File: config.mk
export PLATFORM = ihp-sg13g2
export DESIGN_NAME = stream_conv2d
export DESIGN_NICKNAME = d
export VERILOG_FILES = /design/src/rtl/stream_conv2d.sv
export SDC_FILE = /design/constraint.sdc
export NUM_CORES = 1
export LEC_CHECK = 0
export BUFFER_PORTS_ARGS = -buffer_cell sg13g2_buf_2
export CAP_MARGIN = 10
export CORE_MARGIN = 18
export CORE_UTILIZATION = 55
export CTS_BUF_LIST = sg13g2_buf_16
export DETAILED_ROUTE_END_ITERATION = 7
export PLACE_DENSITY = 0.86
export RECOVER_POWER = 50
export SLEW_MARGIN = 10
export SYNTH_ARGS = -nofsm -noshare
export SYNTH_HDL_FRONTEND = slang
export SYNTH_SLANG_ARGS = --single-unit
export TNS_END_PERCENT = 30
File: constraint.sdc
create_clock -name clk -period 7.46 [get_ports clk]
set_clock_uncertainty 0.15 [all_clocks]
set_input_delay 1.492 -clock clk [delete_from_list [all_inputs] [get_ports clk]]
set_output_delay 1.492 -clock clk [all_outputs]
set_load 0.05 [all_outputs]
File: src/rtl/stream_conv2d.sv
// Streaming K x K multi-channel 2-D convolution engine.
// Raster-order, channel-interleaved pixels are written into a K-row line
// buffer. Each completed window runs a serial MAC over K*K*CH taps; the
// requantised result (shift, ReLU, saturate) is then held on a valid/ready
// output until it is taken.
module stream_conv2d #(
  parameter int DATA_W    = 8,
  parameter int WGT_W     = 8,
  parameter int ACC_W     = 24,
  parameter int K         = 2,
  parameter int CH        = 3,
  parameter int IMG_W     = 4,
  parameter int IMG_H     = 4,
  parameter int STRIDE    = 2,
  parameter int OUT_SHIFT = 0
) (
  input  logic                      clk,
  input  logic                      rst,
  input  logic                      in_valid,
  output logic                      in_ready,
  input  logic [DATA_W-1:0]         in_data,
  input  logic [K*K*CH*WGT_W-1:0]   weights,
  output logic                      out_valid,
  input  logic                      out_ready,
  output logic [DATA_W-1:0]         out_data,
  output logic                      out_last,
  output logic                      busy
);

  localparam int N      = K * K * CH;
  localparam int DEPTH  = K * IMG_W * CH;
  localparam int OUT_W  = (IMG_W - K) / STRIDE + 1;
  localparam int OUT_H  = (IMG_H - K) / STRIDE + 1;
  localparam int CH_W   = (CH > 1) ? $clog2(CH) : 1;
  localparam int COL_W  = (IMG_W > 1) ? $clog2(IMG_W) : 1;
  localparam int ROW_W  = (IMG_H > 1) ? $clog2(IMG_H) : 1;
  localparam int K_W    = (K > 1) ? $clog2(K) : 1;
  localparam int IDX_W  = (N > 1) ? $clog2(N) : 1;
  localparam int ADDR_W = (DEPTH > 1) ? $clog2(DEPTH) : 1;
  localparam int PROD_W = WGT_W + DATA_W + 1;
  localparam logic [ACC_W-1:0] SAT_MAX = ACC_W'({DATA_W{1'b1}});

  typedef enum logic [1:0] {
    ST_STREAM = 2'd0,
    ST_MAC    = 2'd1,
    ST_HOLD   = 2'd2
  } state_t;

  state_t state_r, state_s;

  // input-side position counters and write row slot (row_cnt mod K)
  logic [CH_W-1:0]   ch_cnt_r;
  logic [COL_W-1:0]  col_cnt_r;
  logic [ROW_W-1:0]  row_cnt_r;
  logic [K_W-1:0]    wr_slot_r;

  // window / MAC context
  logic [K_W-1:0]    rd_slot_r;
  logic [COL_W-1:0]  win_col_r;
  logic              win_last_r;
  logic [K_W-1:0]    kx_r;
  logic [CH_W-1:0]   c_r;
  logic [IDX_W-1:0]  idx_r;
  logic [ACC_W-1:0]  acc_r;

  // registered outputs
  logic              in_ready_r;
  logic              out_valid_r;
  logic [DATA_W-1:0] out_data_r;
  logic              out_last_r;
  logic              busy_r;

  logic [DATA_W-1:0] line_buf [DEPTH];

  logic                     accept_s;
  logic                     row_ok_s;
  logic                     col_ok_s;
  logic                     trigger_s;
  logic [K_W-1:0]           top_slot_s;
  logic [ADDR_W-1:0]        wr_addr_s;
  logic [ADDR_W-1:0]        rd_addr_s;
  logic signed [WGT_W-1:0]  wgt_s;
  logic [DATA_W-1:0]        pix_s;
  logic signed [PROD_W-1:0] prod_s;
  logic [ACC_W-1:0]         prod_ext_s;

  // Arithmetic shift, then clamp to the unsigned output range.
  function automatic logic [DATA_W-1:0] requant(input logic [ACC_W-1:0] acc);
    logic signed [ACC_W-1:0] y;
    logic [DATA_W-1:0]       r;
    y = $signed(acc) >>> OUT_SHIFT;
    if (y[ACC_W-1]) begin
      r = {DATA_W{1'b0}};
    end else if ($unsigned(y) > SAT_MAX) begin
      r = {DATA_W{1'b1}};
    end else begin
      r = y[DATA_W-1:0];
    end
    return r;
  endfunction

  assign accept_s   = in_valid && in_ready_r;
  assign row_ok_s   = (row_cnt_r >= ROW_W'(K - 1)) &&
                      (((int'(row_cnt_r) - (K - 1)) % STRIDE) == 32'sd0);
  assign col_ok_s   = (col_cnt_r >= COL_W'(K - 1)) &&
                      (((int'(col_cnt_r) - (K - 1)) % STRIDE) == 32'sd0);
  assign trigger_s  = (ch_cnt_r == CH_W'(CH - 1)) && row_ok_s && col_ok_s;
  // (row - K + 1) mod K equals (row + 1) mod K
  assign top_slot_s = (wr_slot_r == K_W'(K - 1)) ? K_W'(0) : wr_slot_r + K_W'(1);

  assign wr_addr_s  = ADDR_W'((int'(wr_slot_r) * IMG_W + int'(col_cnt_r)) * CH + int'(ch_cnt_r));
  assign rd_addr_s  = ADDR_W'((int'(rd_slot_r) * IMG_W + int'(win_col_r) + int'(kx_r)) * CH + int'(c_r));

  // Taps are walked in (ky, kx, c) order, which matches the flattened weight order.
  assign wgt_s      = weights[int'(idx_r) * WGT_W +: WGT_W];
  assign pix_s      = line_buf[rd_addr_s];
  assign prod_s     = wgt_s * $signed({1'b0, pix_s});
  assign prod_ext_s = {{(ACC_W - PROD_W){prod_s[PROD_W-1]}}, prod_s};

  assign in_ready   = in_ready_r;
  assign out_valid  = out_valid_r;
  assign out_data   = out_data_r;
  assign out_last   = out_last_r;
  assign busy       = busy_r;

  // FSM state register
  always_ff @(posedge clk or negedge rst) begin
    if (!rst) begin
      state_r <= ST_STREAM;
    end else begin
      state_r <= state_s;
    end
  end

  // FSM next-state logic
  always_comb begin
    state_s = state_r;
    case (state_r)
      ST_STREAM: begin
        if (accept_s && trigger_s) begin
          state_s = ST_MAC;
        end else begin
          state_s = ST_STREAM;
        end
      end
      ST_MAC: begin
        if (idx_r == IDX_W'(N - 1)) begin
          state_s = ST_HOLD;
        end else begin
          state_s = ST_MAC;
        end
      end
      ST_HOLD: begin
        if (out_valid_r && out_ready) begin
          state_s = ST_STREAM;
        end else begin
          state_s = ST_HOLD;
        end
      end
      default: begin
        state_s = ST_STREAM;
      end
    endcase
  end

  // Raster position counters; advance only on accepted samples
  always_ff @(posedge clk or negedge rst) begin
    if (!rst) begin
      ch_cnt_r  <= '0;
      col_cnt_r <= '0;
      row_cnt_r <= '0;
      wr_slot_r <= '0;
    end else if (accept_s) begin
      if (ch_cnt_r == CH_W'(CH - 1)) begin
        ch_cnt_r <= '0;
        if (col_cnt_r == COL_W'(IMG_W - 1)) begin
          col_cnt_r <= '0;
          if (row_cnt_r == ROW_W'(IMG_H - 1)) begin
            row_cnt_r <= '0;
            wr_slot_r <= '0;
          end else begin
            row_cnt_r <= row_cnt_r + ROW_W'(1);
            wr_slot_r <= (wr_slot_r == K_W'(K - 1)) ? K_W'(0) : wr_slot_r + K_W'(1);
          end
        end else begin
          col_cnt_r <= col_cnt_r + COL_W'(1);
        end
      end else begin
        ch_cnt_r <= ch_cnt_r + CH_W'(1);
      end
    end
  end

  // Line buffer write; contents need no reset
  always_ff @(posedge clk) begin
    if (accept_s) begin
      line_buf[wr_addr_s] <= in_data;
    end
  end

  // Window latch and serial multiply-accumulate
  always_ff @(posedge clk or negedge rst) begin
    if (!rst) begin
      acc_r      <= '0;
      idx_r      <= '0;
      kx_r       <= '0;
      c_r        <= '0;
      rd_slot_r  <= '0;
      win_col_r  <= '0;
      win_last_r <= 1'b0;
    end else begin
      case (state_r)
        ST_STREAM: begin
          if (accept_s && trigger_s) begin
            acc_r      <= '0;
            idx_r      <= '0;
            kx_r       <= '0;
            c_r        <= '0;
            rd_slot_r  <= top_slot_s;
            win_col_r  <= col_cnt_r - COL_W'(K - 1);
            win_last_r <= (row_cnt_r == ROW_W'((OUT_H - 1) * STRIDE + K - 1)) &&
                          (col_cnt_r == COL_W'((OUT_W - 1) * STRIDE + K - 1));
          end
        end
        ST_MAC: begin
          acc_r <= acc_r + prod_ext_s;
          idx_r <= idx_r + IDX_W'(1);
          if (c_r == CH_W'(CH - 1)) begin
            c_r <= '0;
            if (kx_r == K_W'(K - 1)) begin
              kx_r      <= '0;
              rd_slot_r <= (rd_slot_r == K_W'(K - 1)) ? K_W'(0) : rd_slot_r + K_W'(1);
            end else begin
              kx_r <= kx_r + K_W'(1);
            end
          end else begin
            c_r <= c_r + CH_W'(1);
          end
        end
        ST_HOLD: begin
          acc_r <= acc_r;
        end
        default: begin
          acc_r <= acc_r;
        end
      endcase
    end
  end

  // Output registers: result loaded on the first HOLD cycle, held until taken
  always_ff @(posedge clk or negedge rst) begin
    if (!rst) begin
      out_valid_r <= 1'b0;
      out_data_r  <= '0;
      out_last_r  <= 1'b0;
      in_ready_r  <= 1'b0;
      busy_r      <= 1'b0;
    end else begin
      in_ready_r <= (state_s == ST_STREAM);
      busy_r     <= (state_s != ST_STREAM);
      if (state_r == ST_HOLD) begin
        if (!out_valid_r) begin
          out_valid_r <= 1'b1;
          out_data_r  <= requant(acc_r);
          out_last_r  <= win_last_r;
        end else if (out_ready) begin
          out_valid_r <= 1'b0;
        end else begin
          out_valid_r <= 1'b1;
        end
      end else begin
        out_valid_r <= 1'b0;
      end
    end
  end

endmodule
* Word level (Yosys, flattened, before mapping) *
Memory sizes are Yosys's and may differ from the RTL's.
Cells that the tools add are included.

word-level totals
  output and inout bits = 12
  logic and storage cells = 108
  RAM bits = 192
  input port bits = 108
  memories kept = 1
  register bits = 56

cells by class
  add/subtract/negate cells = 17
  order comparisons = 3
  multiply operators = 3
  shift-type cells = 1
  muxes and demuxes = 32
  equality and inequality tests = 10
  bitwise operators = 3
  reductions and logical operators = 21

memory list
  name      depth  width  rd ports  clocked after memory_dff  wr ports  line  text
  line_buf  24     8      1         0                         1         73    logic [DATA_W-1:0] line_buf [DEPTH];

operators with widths
  cell                                                             number
  variable part select 96 x 8 -> 8 bit                             1
  logical NOT 32 bit                                               2
  one-hot mux 24 bit (2 select lines)                              1
  adder 24 bit                                                     1
  greater-than comparator 24 x 8 -> 1 bit (second input constant)  1
  2-to-1 mux 24 bit                                                1
  multiplier 8 x 9 -> 17 bit                                       1
  2-to-1 mux 8 bit                                                 2
  2-to-1 mux 1 bit                                                 15
  2-to-1 mux 2 bit                                                 7
  adder 5 x 2 -> 5 bit                                             2
  equality test 2 bit (second input constant)                      5
  adder 2 x 1 -> 2 bit (second input constant)                     4
  adder 3 x 2 -> 4 bit                                             2
  logical AND 1 bit                                                8
  one-hot mux 4 bit (2 select lines)                               1
  AND reduction 2 bit                                              4
  != test 2 bit (second input constant)                            3
  one-hot mux 2 bit (3 select lines)                               1
  AND reduction 3 bit                                              2
  subtractor 2 x 1 -> 3 bit (second input constant)                2
  adder 4 x 1 -> 5 bit                                             1
  multiplier 4 x 2 -> 5 bit (second input constant)                1
  multiplier 5 x 2 -> 5 bit (second input constant)                1
  other kinds (14)                                                 21

* Longest topological paths before layout *
Gate-level depths: netlist (run 1).

  word-level depth = 10
  mapped depth = 40
  mapped depth without buffers = 28

* Worst setup path before layout (run 1) *
No wires, ideal clock.

  path kind = input-to-reg
  from = input port weights[9]
  to = register acc_r[17]
  arrival = 5.399 ns
  library setup time = 0.119 ns
  data required time = 7.191 ns
  path buffers = 7
  cell stages on the path = 33
  setup slack = 1.792 ns
  cell sequence = mux4_1 > mux2_1 > nor2_1 > a21o_1 > buf_1 > buf_1 > nor3_2 > nand2_1 > a221oi_1 > xor2_1 > xor2_1 > xnor2_1 > mux2_1 > a22oi_1 > buf_2 > a221oi_1 > buf_2 > or2_1 > a221oi_1 > buf_4 > and3_1 > buf_2 > nor2_2 > a221oi_1 > nand4_1 > a221oi_1 > nor3_1 > o21ai_1 > a21oi_2 > buf_8 > mux2_1 > mux2_1 > a21o_1

between the ends
  cells in the longest elaborated chain, start to end = 4

ends and longest elaborated chain
  element                               line  text
  start: declaration                    22    input logic [K*K*CH*WGT_W-1:0] weights,
  variable part select 96 x 8 -> 8 bit  115   assign wgt_s = weights[int'(idx_r) * WGT_W +: WGT_W];
  multiplier 8 x 9 -> 17 bit            117   assign prod_s = wgt_s * $signed({1'b0, pix_s});
  adder 24 bit                          226   acc_r <= acc_r + prod_ext_s;
  one-hot mux 24 bit (2 select lines)   212   case (state_r)
  end signal: assignment                226
  end signal: assignment                241   acc_r <= acc_r;
  end signal: assignment                244   acc_r <= acc_r;
  end: declaration                      64    logic [ACC_W-1:0] acc_r;

No other way between the ends.
A chain may end at the register's enable or synchronous reset.

* Worst setup path after layout (run 1) *
  from = register kx_r
  to = register acc_r[18]

between the ends
  cells in the longest elaborated chain, start to end = 7

ends and longest elaborated chain
  element                              line  text
  start: declaration                   61    logic [K_W-1:0] kx_r;
  start signal: assignment             234   kx_r <= kx_r + K_W'(1);
  adder 4 x 1 -> 5 bit                 112   assign rd_addr_s = ADDR_W'((int'(rd_slot_r) * IMG_W + int'(win_col_r) + int'(kx_r)) * CH + int'(c_r));
  multiplier 5 x 2 -> 5 bit            112
  adder 5 x 2 -> 5 bit                 112
  memory (24 x 8 bit)                  -
  multiplier 8 x 9 -> 17 bit           117
  adder 24 bit                         226
  one-hot mux 24 bit (2 select lines)  212

No other way between the ends.

==> results of run 1 <==
==> kinds of logic (layout without fill, tap and decap cells) <==
family,after synthesis,in the layout,synth area share
flops,248,248,0.382
other cells,1,192,0.000228
mux,195,195,0.151
xor+xnor,106,106,0.0484
simple gates,692,692,0.190
buf+inv,408,468,0.103
compound gates,400,400,0.126
==> placed cells by master (no fill, tap or decap), types with 23 or more instances in the layout <==
master	netlist	routed
a22oi_1	38	38
nor2_1	123	123
mux4_1	63	63
a21o_1	45	45
mux2_1	131	131
xor2_1	38	38
tiehi	1	192
a21oi_1	63	63
o21ai_1	226	226
buf_16	4	41
buf_2	36	107
nor3_1	44	44
nor2b_1	23	23
buf_1	167	151
nand3_1	56	56
inv_1	167	167
nand2b_1	41	41
nand2_1	237	237
xnor2_1	68	68
and2_1	31	31
dfrbpq_1	248	248
==> state kept, by name (all words and copies together) (netlist names), 4 cells and up <==
signal / cells
acc_r: 24
idx_r: 4
out_data: 8
line_buf: 192
==> final timing paths <==
check | start | to | slack [ns] | depth (start not counted)
max | kx_r$_DFFE_PN0P_ | acc_r[18]$_DFFE_PN0P_ | 0.44 | 30
min | row_cnt_r[1]$_DFFE_PN0P_ | row_cnt_r[1]$_DFFE_PN0P_ | 0.15 | 1
max reg2reg | kx_r$_DFFE_PN0P_ | acc_r[18]$_DFFE_PN0P_ | 0.44 | 30
min reg2reg | row_cnt_r[1]$_DFFE_PN0P_ | row_cnt_r[1]$_DFFE_PN0P_ | 0.15 | 1
max in group asynchronous | rst | win_col_r[0]$_DFFE_PN0P_ | 5.07 | 4
min in group asynchronous | rst | acc_r[10]$_DFFE_PN0P_ | 1.34 | 1
==> layout make-up <==
class | count | area [um^2]
timing repair buffer | 259 | 2080
inverter | 168 | 920
tie | 192 | 1390
sequential | 248 | 12100
clock buffer | 41 | 1860
fill | 2830 | 22400
multi-input combinational | 1393 | 16400
==> layer usage <==
metal   up-vias  global-route usage
Metal3      742               0.147
Metal1     7463                   -
Metal2     6909               0.296
Metal5        -                   0
Metal4       17             0.00629
==> metrics by stage <==
step	cells	setup slack [ns]	instance area [um^2]	hold slack, ns
6_report	2301	0.443	34800	0.149
3_5_place_dp	2260	0.685	33000	0.145
3_3_place_gp	2260	0.901	33000	0.130
4_1_cts	2301	0.622	34800	0.151
2_1_floorplan	2241	1.79	33200	0.119
5_1_grt	2301	0.0329	34800	0.167
==> critical path: cells and delay by family (launching register included) <==
family                    cells  cell delay (ns)
AOI/OAI and AO/OA             9             1.80
muxes                         3             0.62
and+or+nand+nor               8             1.65
buffers and inverters         3             0.72
DFF                           1             0.22
xor gates and xnor gates      7             1.74
==> results.py, run 1 <==
metrics = {
    "run_status": {
        "status": "completed",
    },
    "critical_path": {
        "end_kind": "register",
        "slowest_stage": "xnor2_1",
        "crit_top_cell": "xnor2_1",
        "worst_path_largest_cell_delay_ns": 0.52,
        "worstPathMaxFanout": 8,
        "crit_type": "register to register",
        "required_ns": 7.45,
        "critPathArrivalTime_ns": 7.00,
        "cp-start-kind": "register",
    },
    "routing": {
        "num_vias": 15100,
        "metal2_length_mm": 34.7,
        "metal4_length_mm": 5.11,
        "ant_nets": 0,
        "wl_per_cell_um": 27.9,
        "vias_per_cell": 6.58,
        "topRoutingLayerUsed": "Metal5",
        "routed_wirelength_mm": 64.3,
        "dr.first_iter.drc_count": 1089,
        "drc": 0,
        "dr.pass1.iters": 5,
        "wl_metal3_mm": 24.4,
    },
    "synthesis": {
        "synth_seq_cells": 248,
        "synth_ff_type": "dfrbpq_1",
        "synthDistinctLibCells": 42,
        "synth_common_cells": "dfrbpq_1 (248), nand2_1 (237), o21ai_1 (226)",
        "ys_seq_area_frac": 0.382,
        "synth_area_leaders": "dfrbpq_1 (38%), mux4_1 (7.5%), mux2_1 (7.5%)",
        "synth_area_mm2": 0.0318,
        "yosysWarnings": 1,
        "syn_inst": 2050,
        "synth_area_per_cell_um2": 15.5,
        "yosysTopAreaCellShare": 0.382,
        "post-synth-top-count-cell": "dfrbpq_1",
        "yosys.area.top_type": "dfrbpq_1",
    },
    "place": {
        "gp_congestion": 0.512,
        "port_buffers": 119,
        "hpwlAfterDp_mm": 49.7,
    },
    "timing": {
        "max_slew_margin": 0.452,
        "drv_fanout": 0,
        "worst_slew_pin_slew_ns": 1.37,
        "post-route-period-util": 0.941,
        "final.min_clock_period_ns": 7.02,
        "final_max_slew_viol_count": 0,
        "finalHoldViolCount": 0,
        "tns_ns": 0,
        "setup_violations": 0,
        "rsz0062_at_grt": "false",
        "fmax_ghz": 0.143,
    },
    "final_layout": {
        "nNetsFinal": 2410,
        "n_antenna_cell": 0,
        "drive_above_1_share": 0.0808,
        "finish.utilization": 0.609,
        "syn2layout_area_growth_pct": 9.38,
    },
    "floorplan": {
        "die_height_um": 276,
        "start_util": 0.557,
        "core_area_mm2": 0.0572,
        "die_x_um": 276,
        "num_io_pins": 120,
        "dieArea_mm2": 0.0764,
        "taps": 0,
        "row_count": 63,
    },
    "clock_network": {
        "cts_buffers": 40,
        "clk_pin_slew_ns": 0.02,
        "cts_max_path_buffers": 3,
        "worst_skew_pair.late_latency_ns": 0.26,
        "cts_sinks": 248,
        "postCtsHoldBufs": 0,
        "htreeDepth": 3,
        "cts_setup_buffers": 0,
        "cts_resized": 0,
        "cts_tree": "built",
        "root_buffer": "buf_16",
    },
    "flow_run": {
        "cap_violations": 0,
    },
    "global_routing": {
        "grt_max_degree": 9,
        "antenna_found_initial": 0,
        "grt_pass1_vias": 14500,
        "grt-ovfl-total": 0,
        "grt_pass1_wl_mm": 100,
        "grt_usage": 0.108,
    },
    "min_path": {
        "min_path_type": "register to register",
    },
}
Power of run 1 is left out: the tool's default activity adds up to more than one toggle a clock period on the data nets, which glitch-free logic cannot reach.
==> run 2, diff against run 1 <==
Settings changed: BUFFER_PORTS_ARGS -buffer_cell sg13g2_buf_2 to unset, DONT_BUFFER_PORTS set to 1, PLACE_DENSITY 0.86 to 0.83.
==> run 2 against run 1 <==
Effect of this change:
- register-to-register slack better by 0.12 ns
- sequential cell count stayed put
- sequential share of layout area is 1.3 points higher
- global-route usage is 0.34 points lower
- fmax is 1.7% higher
- die area stayed put
- critical path depth is 2 higher
- worst setup slack better by 0.12 ns
- critical path type unchanged
- critical endpoint unchanged
==> results.py, run 2 (synthesis results as in run 1) <==
metrics = {
    "run_status": {
        "status": "completed",
    },
    "clock_network": {
        "root_buffer": "buf_16",
        "cts_buffers": 40,
        "postCtsHoldBufs": 0,
        "worst_skew_pair.late_latency_ns": 0.26,
        "cts_max_path_buffers": 3,
        "cts_tree": "built",
        "cts_sinks": 248,
        "htreeDepth": 3,
        "clk_pin_slew_ns": 0.02,
    },
    "timing": {
        "setup_violations": 0,
        "max_slew_margin": 0.485,
        "finalHoldViolCount": 0,
        "worst_slew_pin_slew_ns": 1.29,
        "final_max_slew_viol_count": 0,
        "rsz0062_at_grt": "false",
        "drv_fanout": 0,
        "final.min_clock_period_ns": 6.90,
        "fmax_ghz": 0.145,
        "tns_ns": 0,
        "post-route-period-util": 0.925,
    },
    "critical_path": {
        "worstPathMaxFanout": 8,
        "critPathBufInv": 4,
        "end_kind": "register",
        "required_ns": 7.45,
        "slowest_stage": "nand3_1",
        "critPathTopFamily": "compound AO/OA/AOI/OAI gates",
        "cp-start-kind": "register",
        "crit_type": "register to register",
        "worst_path_largest_cell_delay_ns": 0.42,
        "critPathArrivalTime_ns": 6.89,
    },
    "global_routing": {
        "grt_max_degree": 57,
        "gr-usage-metal3": 0.150,
        "grt-ovfl-total": 0,
        "grt_pass1_vias": 13800,
        "antenna_found_initial": 0,
        "grt_pass1_wl_mm": 96.4,
        "grt_usage": 0.105,
        "grt_use_metal2": 0.276,
        "grt.busiest_layer": "Metal2",
        "metal4_usage": 0.00696,
    },
    "floorplan": {
        "core_area_mm2": 0.0572,
        "die_x_um": 276,
        "dieArea_mm2": 0.0764,
        "taps": 0,
        "die_height_um": 276,
        "num_io_pins": 120,
        "row_count": 63,
        "start_util": 0.557,
    },
    "final_layout": {
        "final_cell_mix": "dfrbpq_1 (248), nand2_1 (237), o21ai_1 (226)",
        "final_common_cell": "dfrbpq_1",
        "syn2layout_area_growth_pct": 5.38,
        "regMostFlops": "line_buf",
        "largest_reg_flops": 192,
        "fin_area_mm2": 0.0335,
        "drive_above_1_share": 0.0410,
        "nNetsFinal": 2257,
        "n_antenna_cell": 0,
    },
    "routing": {
        "dr.first_iter.drc_count": 1077,
        "vias_per_cell": 6.69,
        "drc": 0,
        "wl_per_cell_um": 29.2,
        "ant_nets": 0,
        "routed_wirelength_mm": 62.8,
        "num_vias": 14400,
        "dr.pass1.iters": 5,
    },
    "place": {
        "gp_congestion": 0.516,
        "dpl_cell_area_mm2": 0.0316,
        "port_buffers": 0,
        "hpwlAfterDp_mm": 48.3,
    },
    "flow_run": {
        "cap_violations": 0,
    },
    "min_path": {
        "min_path_type": "register to register",
    },
}
[run 2: changes by cell type in the layout (fill, tap and decap cells not counted)]
cell and change:
buf_2 -101, buf_4 +3, buf_1 -55
[run 2: final timing paths]
| check | startpoint | to | slack, ns | depth (start not counted) |
|---|---|---|---|---|
| min | acc_r[13]$_DFFE_PN0P_ | acc_r[13]$_DFFE_PN0P_ | 0.15 | 2 |
| min reg2reg | acc_r[13]$_DFFE_PN0P_ | acc_r[13]$_DFFE_PN0P_ | 0.15 | 2 |
| min in group asynchronous | rst | acc_r[6]$_DFFE_PN0P_ | 1.18 | 0 |
| max in group asynchronous | rst | col_cnt_r[0]$_DFFE_PN0P_ | 5.93 | 0 |
| max | kx_r$_DFFE_PN0P_ | acc_r[18]$_DFFE_PN0P_ | 0.56 | 32 |
| max reg2reg | kx_r$_DFFE_PN0P_ | acc_r[18]$_DFFE_PN0P_ | 0.56 | 32 |
[run 2: metal layers]
metal,vias to the layer above,share of wire,routed length [um]
Metal5,-,0.0011,71
Metal1,7165,-,-
Metal3,648,0.39,24700
Metal4,11,0.074,4660
Metal2,6555,0.53,33300
[run 2: stage by stage]
step / hold WS, ns / util / worst slack (ns) / instances
final: 0.146 / 0.586 / 0.559 / 2148
after global placement: 0.132 / 0.553 / 0.902 / 2103
after CTS: 0.151 / 0.586 / 0.608 / 2144
after detailed placement: 0.143 / 0.553 / 0.663 / 2103
after floorplan: 0.119 / - / 1.79 / 2241
after global routing: 0.157 / 0.586 / 0.0225 / 2148
[run 2: final cells by class]
cell class / count / area [um^2]
Timing Repair Buffer: 106 / 809
Sequential cell: 248 / 12100
Inverter: 168 / 920
Fill cell: 2922 / 23600
Clock buffer: 41 / 1860
Multi-Input combinational cell: 1393 / 16400
Tie cell: 192 / 1390
[run 2: worst reg2reg max path, delay by kind of cell (launching register included)]
kind	cells	stage delay [ns]
AO/OA/AOI/OAI	13	2.49
AND/OR/NAND/NOR	9	1.75
buffers and inverters	4	0.88
XOR/XNOR	3	0.75
multiplexers	3	0.54
flip-flops	1	0.23
[run 2: what timing repair did]
item,4_1_cts,5_1_grt
setup endpoints to repair,0,1
endpoints found under the hold margin,0,0
setup buffers,0,4
gates resized for setup,0,0
Power of run 2 is left out for the same reason.
